This design was run with a modified .lib file in place of the original IHP SG13G2 PDK's. Gate delays, capacitances and power were changed (see the excerpt below), so these are not the results of the original IHP SG13G2. The PDK's .lef, .gds and wire RC files are unchanged.

## src/rtl/uart_tx_fifo.sv

```systemverilog
// uart_tx_fifo: circular byte FIFO feeding a UART transmitter via an
// exec/ready handshake. Writes are accepted every cycle until full; dropped
// writes raise a sticky overflow flag. Status flags are registered.
module uart_tx_fifo #(
    parameter int DEPTH_LOG2 = 4
) (
    input  logic                  I_clk,
    input  logic                  I_reset,
    input  logic [7:0]            I_wr_data,
    input  logic                  I_wr_en,
    input  logic                  I_flush,
    input  logic                  I_clr_overflow,
    output logic                  O_full,
    output logic                  O_empty,
    output logic [DEPTH_LOG2:0]   O_count,
    output logic                  O_overflow,
    output logic [7:0]            O_tx_data,
    output logic                  O_tx_exec,
    input  logic                  I_tx_ready
);

    localparam int DEPTH = 1 << DEPTH_LOG2;

    typedef logic [DEPTH_LOG2-1:0] ptr_t;
    typedef logic [DEPTH_LOG2:0]   cnt_t;

    localparam cnt_t CNT_FULL = cnt_t'(DEPTH);
    localparam cnt_t CNT_ZERO = {(DEPTH_LOG2+1){1'b0}};
    localparam cnt_t CNT_ONE  = cnt_t'(1'b1);
    localparam ptr_t PTR_ZERO = {DEPTH_LOG2{1'b0}};
    localparam ptr_t PTR_ONE  = ptr_t'(1'b1);

    logic [7:0] mem_r [DEPTH];
    ptr_t       wr_ptr_r;
    ptr_t       rd_ptr_r;
    cnt_t       count_r;
    logic       full_r;
    logic       empty_r;
    logic       overflow_r;
    logic [7:0] tx_data_r;
    logic       tx_exec_r;

    logic       push_s;
    logic       pop_s;
    logic       drop_s;
    cnt_t       count_nxt_s;

    // Decide push / issue / drop for this cycle and the next occupancy count.
    always_comb begin
        push_s      = 1'b0;
        pop_s       = 1'b0;
        drop_s      = I_wr_en && full_r;
        count_nxt_s = count_r;
        if (I_flush) begin
            count_nxt_s = CNT_ZERO;
        end else begin
            push_s = I_wr_en && !full_r;
            // !tx_exec_r: ready is still high the cycle exec is sampled.
            pop_s  = !empty_r && I_tx_ready && !tx_exec_r;
            case ({push_s, pop_s})
                2'b10:   count_nxt_s = count_r + CNT_ONE;
                2'b01:   count_nxt_s = count_r - CNT_ONE;
                default: count_nxt_s = count_r;
            endcase
        end
    end

    // Pointers, count, registered flags, issue register and overflow flag.
    always_ff @(posedge I_clk) begin
        if (I_reset) begin
            wr_ptr_r   <= PTR_ZERO;
            rd_ptr_r   <= PTR_ZERO;
            count_r    <= CNT_ZERO;
            full_r     <= 1'b0;
            empty_r    <= 1'b1;
            overflow_r <= 1'b0;
            tx_data_r  <= 8'h00;
            tx_exec_r  <= 1'b0;
        end else begin
            if (I_flush) begin
                wr_ptr_r <= PTR_ZERO;
                rd_ptr_r <= PTR_ZERO;
            end else begin
                if (push_s) begin
                    wr_ptr_r <= wr_ptr_r + PTR_ONE;
                end
                if (pop_s) begin
                    rd_ptr_r <= rd_ptr_r + PTR_ONE;
                end
            end
            count_r   <= count_nxt_s;
            full_r    <= (count_nxt_s == CNT_FULL);
            empty_r   <= (count_nxt_s == CNT_ZERO);
            tx_exec_r <= pop_s;
            if (pop_s) begin
                tx_data_r <= mem_r[rd_ptr_r];
            end
            // A dropped write wins over a simultaneous clear.
            if (drop_s) begin
                overflow_r <= 1'b1;
            end else if (I_clr_overflow) begin
                overflow_r <= 1'b0;
            end
        end
    end

    // Storage array; contents need no reset since count gates every read.
    always_ff @(posedge I_clk) begin
        if (!I_reset && push_s) begin
            mem_r[wr_ptr_r] <= I_wr_data;
        end
    end

    assign O_full     = full_r;
    assign O_empty    = empty_r;
    assign O_count    = count_r;
    assign O_overflow = overflow_r;
    assign O_tx_data  = tx_data_r;
    assign O_tx_exec  = tx_exec_r;

endmodule

```

## config.mk

```make
export PLATFORM = ihp-sg13g2
export DESIGN_NAME = uart_tx_fifo
export DESIGN_NICKNAME = d
export VERILOG_FILES = /design/src/rtl/uart_tx_fifo.sv
export SDC_FILE = /design/constraint.sdc
export NUM_CORES = 1
export LEC_CHECK = 0
export BUFFER_PORTS_ARGS = -buffer_cell sg13g2_buf_4
export CORE_AREA = 20 20 195 163
export CTS_CLUSTER_DIAMETER = 120
export DETAILED_ROUTE_END_ITERATION = 8
export DIE_AREA = 0 0 215 183
export HOLD_SLACK_MARGIN = 0.02
export LIB_FILES = /design/modified/sg13g2_stdcell_typ_1p20V_25C.lib
export PLACE_DENSITY = 0.76
export SYNTH_ARGS = -nofsm -noshare
export SYNTH_HDL_FRONTEND = slang
export SYNTH_SLANG_ARGS = --single-unit
```

## constraint.sdc

```tcl
create_clock -name I_clk -period 1.95 [get_ports I_clk]
set_input_delay 0.2925 -clock I_clk [delete_from_list [all_inputs] [get_ports I_clk]]
set_output_delay 0.2925 -clock I_clk [all_outputs]
set_load 0.005 [all_outputs]
```

## ihp-sg13g2_excerpts/config.mk

```make
# From ihp-sg13g2/config.mk (excerpt)
# The design's config.mk overrides what is set with ?=.
export DONT_USE_CELLS += \
sg13g2_lgcp_1 \
sg13g2_sighold \
sg13g2_slgcp_1 \
sg13g2_dfrbp_2
export MIN_ROUTING_LAYER    ?= Metal2
export MAX_ROUTING_LAYER    ?= Metal5
```

## ihp-sg13g2_excerpts/tech.lef

```lef
# From ihp-sg13g2/lef/sg13g2_tech.lef (excerpt)
LAYER Metal2
  TYPE ROUTING ;
  DIRECTION VERTICAL ;
  PITCH 0.48 ;
  WIDTH 0.20 ;
END Metal2
LAYER Metal3
  TYPE ROUTING ;
  DIRECTION HORIZONTAL ;
  PITCH 0.42 ;
  WIDTH 0.20 ;
END Metal3
LAYER Metal4
  TYPE ROUTING ;
  DIRECTION VERTICAL ;
  PITCH 0.48 ;
  WIDTH 0.20 ;
END Metal4
LAYER Metal5
  TYPE ROUTING ;
  DIRECTION HORIZONTAL ;
  PITCH 0.42 ;
  WIDTH 0.20 ;
END Metal5
# From ihp-sg13g2/lef/sg13g2_stdcell.lef (excerpt)
SITE CoreSite
  CLASS CORE ;
  SIZE 0.48 BY 3.78 ;
END CoreSite
```

## ihp-sg13g2_excerpts/setRC.tcl

```tcl
# From ihp-sg13g2/setRC.tcl (excerpt)
# Resistance in kohm and capacitance in pF, per um of wire. Final timing uses extracted values instead.
set_layer_rc -layer Metal2 -resistance 2.53519E-03 -capacitance 1.69121E-04
set_layer_rc -layer Metal3 -resistance 1.54329E-03 -capacitance 1.82832E-04
set_layer_rc -layer Metal4 -resistance 6.31424E-04 -capacitance 1.66454E-04
set_layer_rc -layer Metal5 -resistance 6.84051E-04 -capacitance 8.57431E-05
set_wire_rc -signal -resistance 2.07259E-03 -capacitance 1.73072E-04
set_wire_rc -clock -resistance 2.48603E-03 -capacitance 1.44812E-04
```

## ihp-sg13g2_excerpts/modified/cells.lib

```liberty
/* modified .lib: these are not the original PDK's values */
/* An excerpt, not the whole library; the values are the modified ones that the flow read. Cells:
   for some kinds of gate, the type with the most total area after synthesis of run 1. It also
   covers part of the worst setup path after synthesis of run 1. Some of that path's arcs have their
   delay table, with only the index points near the path's slews and loads. Of an arc's conditions,
   only those that set its delay on the path are kept. Further tables are examples, with their first
   few index points only. Everything else is left out. */
/* /design/modified/sg13g2_stdcell_typ_1p20V_25C.lib (modified) */
library (sg13g2_stdcell_typ_1p20V_25C) {
  delay_model : table_lookup;
  capacitive_load_unit (1,pf);
  leakage_power_unit : "1pW";
  time_unit : "1ns";
  voltage_unit : "1V";
  nom_voltage : 1.2;
  power_lut_template (POWER_7x7ds1) {
    variable_1 : input_transition_time;
    variable_2 : total_output_net_capacitance;
  }
  lu_table_template (TIMING_DELAY_7x7ds1) {
    variable_1 : input_net_transition;
    variable_2 : total_output_net_capacitance;
  }
  power_lut_template (passive_POWER_7x1ds1) {
    variable_1 : input_transition_time;
  }
  cell (sg13g2_a21oi_1) {
    area : 9.072;
    cell_leakage_power : 111.043;
    pin (Y) {
      direction : "output";
      function : "!((A1*A2)+B1)";
      max_capacitance : 0.3;
      timing () {
        related_pin : "A1";
        timing_sense : negative_unate;
        timing_type : combinational;
        cell_rise (TIMING_DELAY_7x7ds1) {
          index_1 ("0.0186, 0.0966, 0.174");
          index_2 ("0.001, 0.0234, 0.039");
          values ( \
            "0.0877221, 0.334175, 0.502536", \
            "0.135851, 0.394873, 0.564028", \
            "0.162197, 0.445905, 0.617212" \
          );
        }
      }
    }
    pin (A1) {
      direction : "input";
      capacitance : 0.0029235;
    }
    pin (A2) {
      direction : "input";
      capacitance : 0.00295801;
    }
    pin (B1) {
      direction : "input";
      capacitance : 0.00279194;
    }
  }
  cell (sg13g2_and3_1) {
    area : 12.7008;
    cell_leakage_power : 187.727;
    pin (X) {
      direction : "output";
      function : "(A*B*C)";
      max_capacitance : 0.3;
      timing () {
        related_pin : "A";
        timing_sense : positive_unate;
        timing_type : combinational;
        cell_rise (TIMING_DELAY_7x7ds1) {
          index_1 ("0.0186, 0.0966");
          index_2 ("0.001, 0.0234");
          values ( \
            "0.133053, 0.244952", \
            "0.180116, 0.292771" \
          );
        }
      }
    }
    pin (A) {
      direction : "input";
      capacitance : 0.00286536;
    }
    pin (B) {
      direction : "input";
      capacitance : 0.00284128;
    }
    pin (C) {
      direction : "input";
      capacitance : 0.0028504;
    }
  }
  cell (sg13g2_buf_1) {
    area : 7.2576;
    cell_leakage_power : 81.6346;
    pin (X) {
      direction : "output";
      function : "A";
      max_capacitance : 0.3;
      internal_power () {
        related_pin : "A";
        rise_power (POWER_7x7ds1) {
          index_1 ("0.0186, 0.0966");
          index_2 ("0.001, 0.0234");
          values ( \
            "0.0044001, 0.0047158", \
            "0.00419115, 0.00444991" \
          );
        }
      }
    }
    pin (A) {
      direction : "input";
      capacitance : 0.00174281;
    }
  }
  cell (sg13g2_buf_4) {
    area : 14.5152;
    pin (X) {
      direction : "output";
      function : "A";
      max_capacitance : 1.2;
      timing () {
        related_pin : "A";
        timing_sense : positive_unate;
        timing_type : combinational;
        cell_fall (TIMING_DELAY_7x7ds1) {
          index_1 ("0.0966, 0.174");
          index_2 ("0.001, 0.0936");
          values ( \
            "0.132794, 0.219523", \
            "0.165618, 0.255122" \
          );
        }
      }
    }
    pin (A) {
      direction : "input";
      capacitance : 0.00285066;
    }
  }
  cell (sg13g2_dfrbpq_1) {
    area : 48.9888;
    cell_leakage_power : 576.883;
    pin (Q) {
      direction : "output";
      function : "IQ";
      max_capacitance : 0.3;
      timing () {
        related_pin : "CLK";
        timing_sense : non_unate;
        timing_type : rising_edge;
        cell_rise (TIMING_DELAY_7x7ds1) {
          index_1 ("0.0186, 0.0966, 0.174");
          index_2 ("0.001, 0.0234, 0.039");
          values ( \
            "0.19539, 0.276945, 0.33109", \
            "0.242354, 0.324627, 0.378918", \
            "0.27444, 0.356563, 0.410839" \
          );
        }
      }
    }
    pin (CLK) {
      direction : "input";
      capacitance : 0.00282507;
      internal_power () {
        rise_power (passive_POWER_7x1ds1) {
          index_1 ("0.0186, 0.0966");
          values ( \
            "0.0082851, 0.00799537" \
          );
        }
      }
    }
    pin (D) {
      direction : "input";
      capacitance : 0.00144801;
    }
    pin (RESET_B) {
      direction : "input";
      capacitance : 0.00518839;
    }
    ff (IQ,IQN) {
      clear : "RESET_B'";
      clocked_on : "CLK";
      next_state : "D";
    }
  }
  cell (sg13g2_inv_1) {
    area : 5.4432;
    cell_leakage_power : 64.8933;
    pin (Y) {
      direction : "output";
      function : "!(A)";
      max_capacitance : 0.3;
      timing () {
        related_pin : "A";
        timing_sense : negative_unate;
        timing_type : combinational;
        cell_rise (TIMING_DELAY_7x7ds1) {
          index_1 ("0.0186, 0.0966, 0.174");
          index_2 ("0.001, 0.0234");
          values ( \
            "0.0281736, 0.116309", \
            "0.0545718, 0.174509", \
            "0.0677592, 0.220611" \
          );
        }
      }
    }
    pin (A) {
      direction : "input";
      capacitance : 0.00235131;
    }
  }
  cell (sg13g2_mux2_1) {
    area : 18.144;
    cell_leakage_power : 234.022;
    pin (X) {
      direction : "output";
      function : "(!S*A0)+(S*A1)";
      max_capacitance : 0.3;
      timing () {
        related_pin : "S";
        timing_sense : negative_unate;
        timing_type : combinational;
        when : "(A0 * !A1)";
        cell_rise (TIMING_DELAY_7x7ds1) {
          index_1 ("0.0186, 0.0966, 0.174");
          index_2 ("0.001, 0.0234");
          values ( \
            "0.183744, 0.293838", \
            "0.236692, 0.346952", \
            "0.269621, 0.37984" \
          );
        }
      }
      internal_power () {
        related_pin : "S";
        rise_power (POWER_7x7ds1) {
          index_1 ("0.0186, 0.0966");
          index_2 ("0.001, 0.0234");
          values ( \
            "0.00571837, 0.00595814", \
            "0.00566082, 0.00588844" \
          );
        }
      }
    }
    pin (A0) {
      direction : "input";
      capacitance : 0.00275274;
    }
    pin (A1) {
      direction : "input";
      capacitance : 0.00285576;
    }
    pin (S) {
      direction : "input";
      capacitance : 0.00499981;
    }
  }
  cell (sg13g2_nand2_1) {
    area : 7.2576;
    cell_leakage_power : 56.0595;
    pin (Y) {
      direction : "output";
      function : "!(A*B)";
      max_capacitance : 0.3;
    }
    pin (A) {
      direction : "input";
      capacitance : 0.00328996;
    }
    pin (B) {
      direction : "input";
      capacitance : 0.00339506;
    }
  }
  cell (sg13g2_nand3_1) {
    area : 9.072;
    pin (Y) {
      direction : "output";
      function : "!(A*B*C)";
      max_capacitance : 0.3;
      timing () {
        related_pin : "C";
        timing_sense : negative_unate;
        timing_type : combinational;
        cell_fall (TIMING_DELAY_7x7ds1) {
          index_1 ("0.174, 0.3294, 0.6408");
          index_2 ("0.001, 0.0234, 0.039");
          values ( \
            "0.196781, 0.492861, 0.679339", \
            "0.242801, 0.581995, 0.779216", \
            "0.302846, 0.729629, 0.950385" \
          );
        }
      }
    }
    pin (A) {
      direction : "input";
      capacitance : 0.00328294;
    }
    pin (B) {
      direction : "input";
      capacitance : 0.00343082;
    }
    pin (C) {
      direction : "input";
      capacitance : 0.00339625;
    }
  }
  cell (sg13g2_nor2_1) {
    area : 7.2576;
    cell_leakage_power : 83.7527;
    pin (Y) {
      direction : "output";
      function : "!(A+B)";
      max_capacitance : 0.3;
    }
    pin (A) {
      direction : "input";
      capacitance : 0.00273661;
    }
    pin (B) {
      direction : "input";
      capacitance : 0.00262715;
    }
  }
  cell (sg13g2_nor2b_2) {
    area : 12.7008;
    pin (Y) {
      direction : "output";
      function : "!(A+!B_N)";
      max_capacitance : 0.6;
      timing () {
        related_pin : "B_N";
        timing_sense : positive_unate;
        timing_type : combinational;
        cell_rise (TIMING_DELAY_7x7ds1) {
          index_1 ("0.174, 0.3294");
          index_2 ("0.001, 0.0468");
          values ( \
            "0.289333, 0.567459", \
            "0.364948, 0.646335" \
          );
        }
      }
    }
    pin (A) {
      direction : "input";
      capacitance : 0.00510449;
    }
    pin (B_N) {
      direction : "input";
      capacitance : 0.00241242;
    }
  }
  cell (sg13g2_nor3_2) {
    area : 16.3296;
    pin (Y) {
      direction : "output";
      function : "!(A+B+C)";
      max_capacitance : 0.6;
      timing () {
        related_pin : "C";
        timing_sense : negative_unate;
        timing_type : combinational;
        cell_rise (TIMING_DELAY_7x7ds1) {
          index_1 ("0.0186, 0.0966");
          index_2 ("0.001, 0.0468, 0.078");
          values ( \
            "0.0944477, 0.517193, 0.797148", \
            "0.141836, 0.576992, 0.85841" \
          );
        }
      }
    }
    pin (A) {
      direction : "input";
      capacitance : 0.00518372;
    }
    pin (B) {
      direction : "input";
      capacitance : 0.00517662;
    }
    pin (C) {
      direction : "input";
      capacitance : 0.00501466;
    }
  }
  cell (sg13g2_or2_1) {
    area : 9.072;
    cell_leakage_power : 150.512;
    pin (X) {
      direction : "output";
      function : "(A+B)";
      max_capacitance : 0.3;
      timing () {
        related_pin : "A";
        timing_sense : positive_unate;
        timing_type : combinational;
        cell_fall (TIMING_DELAY_7x7ds1) {
          index_1 ("0.0186, 0.0966, 0.174");
          index_2 ("0.001, 0.0234, 0.039");
          values ( \
            "0.157638, 0.267539, 0.328787", \
            "0.20755, 0.318849, 0.380151", \
            "0.242412, 0.356572, 0.418345" \
          );
        }
      }
    }
    pin (A) {
      direction : "input";
      capacitance : 0.00227125;
    }
    pin (B) {
      direction : "input";
      capacitance : 0.00211335;
    }
  }
  cell (sg13g2_tiehi) {
    area : 7.2576;
    cell_leakage_power : 43.5496;
    pin (L_HI) {
      direction : "output";
      function : "1";
    }
  }
  cell (sg13g2_xnor2_1) {
    area : 14.5152;
    cell_leakage_power : 196.715;
    pin (Y) {
      direction : "output";
      function : "!(A^B)";
      max_capacitance : 0.3;
      timing () {
        related_pin : "A";
        timing_sense : non_unate;
        timing_type : combinational;
        cell_rise (TIMING_DELAY_7x7ds1) {
          index_1 ("0.0186, 0.0966");
          index_2 ("0.001, 0.0234");
          values ( \
            "0.103897, 0.356053", \
            "0.156501, 0.417494" \
          );
        }
      }
    }
    pin (A) {
      direction : "input";
      capacitance : 0.00652128;
    }
    pin (B) {
      direction : "input";
      capacitance : 0.00590244;
    }
  }
}
```

Results with the modified .lib:
* Word level (Yosys, flattened, before mapping) *
Memories as Yosys holds them, arrays and structs flattened. A register that Yosys moved wholly into a read port is not among the register bits.
Index checks and enable logic that the tools add are counted.

word-level totals
  flip-flop bits (word level) = 17
  memory bits (writable) = 128
  input bits = 14
  output and inout bits = 17
  word-level logic and storage cells = 35
  memories = 1

operators by class
  add/sub/neg operators = 4
  equal/unequal tests = 3
  multiplexer cells = 8
  reductions and logical operators = 12

memories
  memory  words  width  rd ports  clocked after memory_dff  wr ports  line  text
  mem_r   16     8      1         1                         1         33    logic [7:0] mem_r [DEPTH];

operator list
  kind                                                 number
  one-hot mux 5 bit (2 select lines)                   1
  adder 4 x 1 -> 4 bit, second input constant          2
  2-to-1 mux 1 bit                                     6
  adder 5 x 1 -> 5 bit, second input constant          1
  equality test 5 bit, second input constant           1
  logical AND 1 bit                                    5
  logical NOT 5 bit                                    1
  2-to-1 mux 5 bit                                     1
  subtractor 5 x 1 -> 5 bit, second input constant     1
  logical NOT 1 bit                                    4
  equality test 2 x 1 -> 1 bit, second input constant  1
  equality test 2 bit, second input constant           1
  nonzero test 2 bit                                   1
  OR reduction 2 bit                                   1

* Logic depth before layout (Yosys ltp) *
Gate-level depths: netlist of run 1.

  depth in word-level cells = 7
  mapped depth = 7
  mapped depth without buffers = 5

* Least setup slack after synthesis of run 1 *
Ideal clock, no wire load.

  path kind = input -> register
  start = in I_flush
  end = mem mem_r[12][0]
  library setup time = 0.154 ns
  arrival = 1.777 ns
  required time = 1.796 ns
  slack = 0.019 ns
  stages = 7
  path buffers = 2
  path through = or2_1 -> buf_2 -> nor3_2 -> nor2b_2 -> nand3_1 -> buf_4 -> mux2_1

on the way
  cells in the longest elaborated chain, start to end = 4

RTL lines
  element                                 line  text
  start: declaration                      11    input logic I_flush,
  2-to-1 mux 1 bit                        54    if (I_flush) begin
  logical AND 1 bit                       109   if (!I_reset && push_s) begin
  2-to-1 mux 1 bit                        109
  2-to-1 mux 1 bit (not written as such)  110   mem_r[wr_ptr_r] <= I_wr_data;
  end: declaration                        33

Every way passes these cells.

* Worst setup path after layout of run 1 *
  start = reg full_r (netlist: O_full)
  end = mem mem_r[4][0]

on the way
  cells in the longest elaborated chain, start to end = 6

RTL lines
  element                                 line  text
  start: declaration                      37    logic full_r;
  start signal: assignment                92    full_r <= (count_nxt_s == CNT_FULL);
  logical NOT 1 bit                       57    push_s = I_wr_en && !full_r;
  logical AND 1 bit                       57
  2-to-1 mux 1 bit                        54
  logical AND 1 bit                       109
  2-to-1 mux 1 bit                        109
  2-to-1 mux 1 bit (not written as such)  110

Every way passes these cells.

* The excerpt's cells in the synthesized netlist of run 1 *
cells by type
  cell type         number  area of all instances (um2)
  dfrbpq_1          153     7495.3
  mux2_1            129     2340.6
  buf_1             34      246.8
  nor2_1            23      166.9
  nand2_1           22      159.7
  a21oi_1           12      108.9
  xnor2_1           6       87.1
  buf_4             4       58.1
  nand3_1           5       45.4
  nor3_2            2       32.7
  and3_1            2       25.4
  inv_1             4       21.8
  nor2b_2           1       12.7
  or2_1             1       9.1
  tiehi             1       7.3
  other types (15)  98      2140.9
  all cells         497     12958.3

* Worst setup path after synthesis of run 1, arc by arc *
Ideal clock, no wire load.

launch
  path kind = input -> register
  input arrival = 0.2925 ns

arc by arc
  cell type  arc       transitions   slew at the input (ns)  fanout  load capacitance (pF)  cell delay (ns)
  or2_1      A -> X    fall -> fall  0.0000                  1       0.0020                 0.1505
  buf_2      A -> X    fall -> fall  0.0421                  6       0.0195                 0.1290
  nor3_2     C -> Y    fall -> rise  0.0573                  3       0.0095                 0.1978
  nor2b_2    B_N -> Y  rise -> rise  0.2139                  4       0.0137                 0.3863
  nand3_1    C -> Y    rise -> fall  0.1892                  1       0.0027                 0.2245
  buf_4      A -> X    fall -> fall  0.1215                  8       0.0396                 0.1799
  mux2_1     S -> X    fall -> rise  0.0630                  1       0.0014                 0.2161

end of the path
  arrival = 1.7766 ns
  required time = 1.7960 ns
  slack = 0.0194 ns

Results with the modified .lib:
==> out/results.tsv, run 1 <==
stage	metric	value	unit
setup_path	crit_start	O_full$_SDFF_PP0_	
synth	synthSimpleGateAreaFrac	5.92	%
cts	clk_path_buf_depth	3	
synth	synthXorXnorAreaFrac	1.34	%
layout	final_util	69.2	%
sta	post-route-min-period	2.05	ns
placement	place.gp.congestion	0.465	
route	wire_per_inst	29.3	um
sta	relSlewSlack	83.7	%
layout	final_cell_area	0.0169	mm^2
route	wirelength_metal2	12.3	mm
setup_path	setup.worst_path.end_class	flop	
layout	diodes	0	
route	route.metal4.wl	594	um
setup_path	crit_fanout	8	
route	dr.pass1.iters	4	
setup_path	worst-r2r-cell-count	7	
run	maxCapViolCount	0	
sta	period_share	105	%
synth	synthMuxAreaShare	29.8	%
route	vias	4485	
route	routed_wl	23.0	mm
global_routing	track_usage	7.82	%
placement	pre_cts_slack	-0.314	ns
placement	hpwl	16.5	mm
synth	synthTopCellsByArea	dfrbpq_1, mux2_1, mux4_1	
die	nWellTaps	0	
outcome	status	finished with violations	
sta	finClkSkew	0.00795	ns
cts	ctsHoldBuffers	0	
synth	yosysTopAreaCellShare	57.8	%
die	dieArea	0.0393	mm^2
layout	drive_above_1_share	21.5	%
die	boundaryPins	31	
synth	ys_seq_elements	153	
cts	cts_buffers	49	
global_routing	grt_pass1_vias	4881	
synth	synth.distinct_cells	30	
outcome	failed_checks	fanout limit, setup timing	
cts	clock_latency	0.46	ns
cts	cts_tree	done	
sta	tns	-3.29	ns
power	p_total	6.55	mW
layout	finalNetCount	794	
placement	dpl.cell_count	719	
power	p_leak	503	nW
route	top_layer_used	Metal5	
sta	rsz0062_at_grt	yes	
cts	cts_sinks	153	
die	core-area	0.0244	mm^2
die	die_y	183	um
setup_path	crit_arrival	2.35	ns
route	drc	0	
setup_path	endpoint	mem_r[4][0]$_DFFE_PP_	
synth	synth_area_leader_cell	dfrbpq_1	
die	initial_core_util	53.0	%
placement	port_buffers	30	
sta	holdWs	0.143	ns
setup_path	required	2.25	ns
global_routing	grt_max_degree	17	
cts	clkTransAtPathRegs	0.03	ns
synth	yosysWarnings	1	
synth	netlist_area	0.0130	mm^2
setup_path	path_class	reg -> reg	
route	antenna_left	0	
layout	instances_no_fill	785	
layout	final_cell_mix	dfrbpq_1, tiehi, mux2_1	
synth	synth_comb_area_leader	multiplexers	
route	wl_metal3	10.1	mm
placement	placed_area	0.0148	mm^2
die	row_count	37	
die	dieWidth	215	um
synth	postSynthAreaPerCell	26.1	um^2
sta	drv_fanout	1	
synth	synth-seq-area-share	57.8	%
synth	syn-instance-count	497	
synth	synth-compound-area-share	1.30	%
power	pwr_density_cell	387	mW/mm^2
sta	fmax	489	MHz
global_routing	gr-total-overflow	0	
sta	drv_slew	0	
setup_path	r2r_slack	-0.1	ns
layout	area_growth	30.5	%
cts	cts_root_buffer	buf_8	
hold_path	min_path_type	in -> reg	
route	vias_per_cell	5.71	
global_routing	antenna_found_initial	0	
route	first_iter_violations	198	
sta	tightest_slew	0.408	ns
sta	setup_viol	71	
sta	worst_slack	-0.0951	ns
global_routing	grt_pass1_wl	34.7	mm
setup_path	timing.rr.start	O_full$_SDFF_PP0_	
setup_path	start_kind	flop	
power	peakVddDrop	0.00366	V
cts	htree_levels	5	
sta	final-hold-violation-count	0	
setup_path	reg2reg_to	mem_r[4][0]$_DFFE_PP_	
[registers in the layout (all words and copies together), names as in the netlist]
name,cells
O_count,5
O_empty,1
O_full,1
O_overflow,1
O_tx_data,8
O_tx_exec,1
mem_r,128
rd_ptr_r,4
wr_ptr_r,4
[repair_timing]
action / 4_1_cts / 5_1_grt
pin swaps: 6 / 14
setup buffers: 5 / 12
setup endpoints to repair: 113 / 145
hold endpoints to repair: 0 / 0
gates resized for setup: 45 / 40
[power by group]
part	internal, mW	switching (mW)	total, mW
Sequential	3.27	0.0388	3.31
Combinational	0.121	0.157	0.278
Clock	1.97	0.994	2.96
Total	5.36	1.19	6.55
[routing by layer]
layer | global-route usage [%] | vias to the layer above
Metal2 | 19.6 | 2045
Metal3 | 12.3 | 77
Metal4 | 0.123 | 2
Metal5 | 0 | -
Metal1 | - | 2361
[Yosys cell counts]
library cell and instances:
dfrbpq_1 153, mux2_1 129, mux4_1 40, buf_1 34, nor2_1 23, nand2_1 22
buf_2 17, a21oi_1 12, nand2b_1 11, nor2b_1 8, xnor2_1 6, xor2_1 6
nand3_1 5, buf_4 4, inv_1 4, a22oi_1 3, and2_1 2, and3_1 2
nand4_1 2, nor3_1 2, nor3_2 2, nor4_2 2, a21o_1 1, a221oi_1 1
and4_1 1, nand2b_2 1, nand3b_1 1, nor2b_2 1, or2_1 1, tiehi 1
[worst min-delay path by stage]
stage               depth (start not counted)                    from                        end
floorplan                                   1  mem_r[11][0]$_DFFE_PP_     mem_r[11][0]$_DFFE_PP_
global placement                            1   mem_r[3][7]$_DFFE_PP_      mem_r[3][7]$_DFFE_PP_
detailed placement                          1   mem_r[8][1]$_DFFE_PP_      mem_r[8][1]$_DFFE_PP_
CTS                                         3                 I_reset  O_tx_data[6]$_SDFFE_PP0P_
global route                                2            I_wr_data[5]      mem_r[5][5]$_DFFE_PP_
finish                                      2            I_wr_data[5]      mem_r[5][5]$_DFFE_PP_
[cells by family (layout without fill, tap and decap cells)]
| group | Yosys count | after routing |
|---|---|---|
| AOI/OAI and AO/OA | 17 | 17 |
| xor gates and xnor gates | 12 | 12 |
| buffers and inverters | 59 | 195 |
| DFF | 153 | 153 |
| muxes | 169 | 169 |
| other | 1 | 153 |
| and+or+nand+nor | 86 | 86 |
[cell type report]
class,instances,area (um^2)
inverters,4,21.8
repair buffers,135,1610
multi-input cells,284,5070
flip-flops and latches,153,7500
fillers,963,7520
tie cells,153,1110
clock buffers,56,1610
[critical path: stages (launching register included)]
cell and delay [ns]:
dfrbpq_1 0.22, nand2b_2 0.23, nor3_2 0.27, nor2b_2 0.40, buf_2 0.20, nand2_2 0.13
buf_8 0.19, mux2_1 0.23
(Power assumes the default switching activity.)
==> inputs of run 2 (changes only) <==
- PLACE_DENSITY: 0.76 -> default
- PLACE_DENSITY_LB_ADDON: default -> 0.1
- RECOVER_POWER: default -> 100
Results with the modified .lib:
==> run 2 against run 1 <==
The flow still finishes with violations (fanout limit, setup timing). Fmax is 1.6% lower. Count of clock-buffer cells in the layout unchanged. Final area is 1.2% higher. Register-to-register slack got worse by 0.03 ns. Largest power group unchanged. Clock skew decreased by 0.0013 ns. Critical path type unchanged. Sequential power about the same. Via count fell by 1.1%. Non-clock buffer count is 4 higher. Clock power about the same. Highest routed layer unchanged. First-iteration DRC count decreased by 21%. Sequential cell count unchanged.
==> out/results.tsv, run 2 (same netlist as run 1, synthesis figures left out) <==
stage	metric	value	unit
power	pwr_density_cell	381	mW/mm^2
setup_path	crit_arrival	2.38	ns
route	wire_per_inst	28.5	um
layout	finalNetCount	798	
placement	placed_area	0.0148	mm^2
setup_path	r2r_slack	-0.13	ns
cts	clk_path_buf_depth	3	
global_routing	antenna_found_initial	0	
setup_path	setup.worst_path.end_class	flop	
hold_path	min_path_type	in -> reg	
layout	seqCellArea	0.00750	mm^2
cts	clock_latency	0.47	ns
die	initial_core_util	53.0	%
layout	final_util	70.1	%
die	core-area	0.0244	mm^2
route	first_iter_violations	156	
layout	area_growth	32.1	%
sta	drv_fanout	1	
sta	setup_viol	81	
placement	dpl.cell_count	718	
die	nWellTaps	0	
die	row_count	37	
power	p_leak	487	nW
layout	drive_above_1_share	22.4	%
cts	cts_tree	done	
layout	layout_commonest_cell	tiehi	
power	p_total	6.52	mW
route	dr.pass1.iters	4	
setup_path	required	2.26	ns
global_routing	grt_pass1_vias	4894	
cts	clkTransAtPathRegs	0.03	ns
die	dieArea	0.0393	mm^2
layout	instances_no_fill	789	
route	vias	4437	
cts	cts_buffers	49	
layout	largest-register	mem_r	
layout	multi_input_area	0.00507	mm^2
layout	final_cell_mix	tiehi, dfrbpq_1, mux2_1	
placement	port_buffers	30	
layout	diodes	0	
setup_path	path_class	reg -> reg	
layout	final_cell_area	0.0171	mm^2
die	boundaryPins	31	
global_routing	gr-total-overflow	0	
sta	worst_slack	-0.128	ns
cts	cts_root_buffer	buf_8	
sta	finClkSkew	0.00667	ns
power	peakVddDrop	0.00351	V
sta	tns	-3.34	ns
global_routing	track_usage	7.80	%
layout	fillerInstances	1023	
setup_path	crit_fanout	4	
route	vias_per_cell	5.62	
outcome	failed_checks	fanout limit, setup timing	
sta	drv_slew	0	
sta	holdWs	0.137	ns
die	die_y	183	um
cts	htree_levels	5	
sta	post-route-min-period	2.08	ns
die	dieWidth	215	um
sta	relSlewSlack	83.7	%
route	drc	0	
placement	place.gp.congestion	0.458	
sta	fmax	481	MHz
route	routed_wl	22.5	mm
layout	largest_reg_flops	128	
global_routing	grt_max_degree	17	
placement	hpwl	16.5	mm
outcome	status	finished with violations	
sta	final-hold-violation-count	0	
cts	cts_sinks	153	
setup_path	start_kind	flop	
placement	pre_cts_slack	-0.258	ns
route	antenna_left	0	
sta	period_share	107	%
sta	tightest_slew	0.409	ns
run	maxCapViolCount	0	
global_routing	grt_pass1_wl	34.5	mm
sta	rsz0062_at_grt	yes	
==> run 2: repair_timing <==
action,in CTS,in global routing
pin swaps,6,14
setup buffers,4,12
endpoints found under the setup margin,102,143
hold buffers,0,0
resized for setup,40,58
==> run 2: worst paths after layout <==
| path | endpoint | cells past startpoint | start |
|---|---|---|---|
| worst min-delay path | mem_r[5][5]$_DFFE_PP_ | 2 | I_wr_data[5] |
| worst max register to register | O_full$_SDFF_PP0_ | 10 | O_full$_SDFF_PP0_ |
| worst min register to register | mem_r[2][1]$_DFFE_PP_ | 1 | mem_r[2][1]$_DFFE_PP_ |
| worst max-delay path | O_full$_SDFF_PP0_ | 10 | O_full$_SDFF_PP0_ |
==> run 2: final cells by class <==
type,count,share of cell area [%]
clock buffers,56,9.38
flip-flops and latches,153,43.8
inverters,4,0.127
multi-input cells,284,29.6
repair buffers,139,10.6
tie cells,153,6.49
==> run 2: worst max-delay path, stage by stage (launching register included) <==
cell and delay (ns):
dfrbpq_2 0.23, buf_1 0.10, buf_8 0.11, nor2b_2 0.16, buf_1 0.17, buf_8 0.12
buf_1 0.09, and3_1 0.20, a22oi_1 0.17, mux2_1 0.32, nor2b_2 0.24
==> run 2: power by group <==
part	switching [mW]	internal, mW
logic	0.153	0.124
registers	0.0351	3.27
clock network	0.970	1.97
==> run 2: metal layers <==
metal	track usage [%]	vias up	wire (um)
Metal4	0	2	267
Metal2	18.8	2022	12100
Metal1	-	2367	-
Metal5	0	-	4
Metal3	13.0	46	10100
==> inputs of run 3 (changes only) <==
- REMOVE_ABC_BUFFERS: default -> 1
Results with the modified .lib:
==> run 3 against run 2 <==
The run still ends with fanout limit, setup timing unresolved. Global-route usage rose by 0.22 points. Wire length rose by 3.2%. Combinational power rose by 1%. Setup slack got worse by 0.047 ns. Final area rose by 0.75%. Sequential cell count did not move. Fmax fell by 2.2%. Core utilization rose by 0.53 points. Die area did not move. Total power rose by 0.24%. Non-clock buffer count rose by 16. Count of clock-buffer cells in the layout did not move. Critical path type unchanged. Critical endpoint is now mem_r[13][6]$_DFFE_PP_.
==> out/results.tsv, run 3 (same netlist as run 1, synthesis figures left out) <==
stage	metric	value	unit
route	routed_wl	23.2	mm
global_routing	antenna_found_initial	0	
route	drc	0	
sta	rsz0062_at_grt	yes	
global_routing	gr-total-overflow	0	
layout	largest_reg_flops	128	
power	pwr_density_cell	379	mW/mm^2
die	nWellTaps	0	
layout	multi_input_area	0.00508	mm^2
route	dr.pass1.iters	4	
route	route.metal4.wl	232	um
route	vias_per_cell	5.71	
route	antenna_left	0	
sta	worst_slack	-0.175	ns
placement	place.gp.congestion	0.465	
power	p_total	6.54	mW
setup_path	crit_arrival	2.43	ns
die	dieWidth	215	um
die	initial_core_util	53.0	%
layout	largest-register	mem_r	
layout	seqCellArea	0.00750	mm^2
hold_path	min_path_type	in -> reg	
die	boundaryPins	31	
cts	cts_sinks	153	
sta	tightest_slew	0.374	ns
layout	area_growth	33.1	%
sta	drv_slew	0	
setup_path	required	2.25	ns
route	top_layer_used	Metal4	
setup_path	r2r_slack	-0.18	ns
die	dieArea	0.0393	mm^2
placement	hpwl	16.8	mm
route	wl_metal3	10.7	mm
placement	port_buffers	30	
layout	diodes	0	
sta	setup_viol	81	
setup_path	start_kind	flop	
setup_path	setup.worst_path.end_class	flop	
layout	finalNetCount	814	
global_routing	grt_pass1_vias	5078	
run	maxCapViolCount	0	
layout	fillerInstances	1010	
die	die_y	183	um
setup_path	path_class	reg -> reg	
sta	finClkSkew	0.0125	ns
layout	final_cell_mix	tiehi, dfrbpq_1, mux2_1	
cts	clkTransAtPathRegs	0.04	ns
outcome	failed_checks	fanout limit, setup timing	
outcome	status	finished with violations	
global_routing	track_usage	8.01	%
sta	relSlewSlack	85.1	%
setup_path	crit_fanout	5	
layout	instances_no_fill	805	
cts	htree_levels	5	
layout	layout_commonest_cell	tiehi	
die	row_count	37	
cts	cts_root_buffer	buf_8	
sta	period_share	109	%
layout	drive_above_1_share	21.1	%
sta	drv_fanout	1	
cts	clock_latency	0.47	ns
global_routing	grt_max_degree	17	
power	peakVddDrop	0.00405	V
route	wirelength_metal2	12.3	mm
route	wire_per_inst	28.8	um
sta	post-route-min-period	2.13	ns
cts	ctsHoldBuffers	0	
route	first_iter_violations	171	
power	p_leak	483	nW
placement	pre_cts_slack	-0.410	ns
die	core-area	0.0244	mm^2
sta	final-hold-violation-count	0	
placement	dpl.cell_count	731	
cts	clk_path_buf_depth	3	
cts	cts_buffers	49	
sta	holdWs	0.150	ns
cts	cts_tree	done	
sta	fmax	471	MHz
route	vias	4594	
sta	tns	-6.43	ns
global_routing	grt_pass1_wl	35.4	mm
run 3: worst paths after layout:
path                               from                endpoint  cells past startpoint
setup / recovery      O_full$_SDFF_PP0_  mem_r[13][6]$_DFFE_PP_                      8
hold reg to reg   mem_r[2][6]$_DFFE_PP_   mem_r[2][6]$_DFFE_PP_                      1
hold / removal             I_wr_data[3]   mem_r[9][3]$_DFFE_PP_                      2
setup reg to reg      O_full$_SDFF_PP0_  mem_r[13][6]$_DFFE_PP_                      8
run 3: cell type report:
cell class	instances	share of cell area, %
inverters	4	0.126
clock buffers	56	9.31
multi-input cells	284	29.5
flip-flops and latches	153	43.5
tie cells	153	6.44
repair buffers	155	11.2
run 3: critical path: stages (launching register included):
cell	delay [ns]
dfrbpq_2	0.24
nand2b_2	0.24
nor3_2	0.29
buf_2	0.22
nand2_2	0.21
nor2_2	0.20
buf_2	0.18
buf_8	0.12
mux2_1	0.26
run 3: metal layers:
layer / up-vias / GRT usage (%)
Metal5: - / 0
Metal4: 0 / 0
Metal3: 51 / 13.9
Metal2: 2140 / 18.6
Metal1: 2403 / -
run 3: metrics by stage:
step,cell area [um^2],util (%)
after floorplan,13600,-
after global placement,14900,60.9
after detailed placement,14900,60.9
after CTS,16800,68.7
after global routing,17200,70.6
final,17200,70.6
run 3: power by group:
part | internal [mW] | switching, mW
Combinational | 0.123 | 0.158
Sequential | 3.27 | 0.0337
Clock | 1.97 | 0.986
run 3: timing repair:
action | CTS | global route
setup endpoints to repair | 86 | 135
pin swaps | 4 | 11
endpoints found under the hold margin | 0 | 0
resized for setup | 48 | 66
setup buffers | 4 | 15
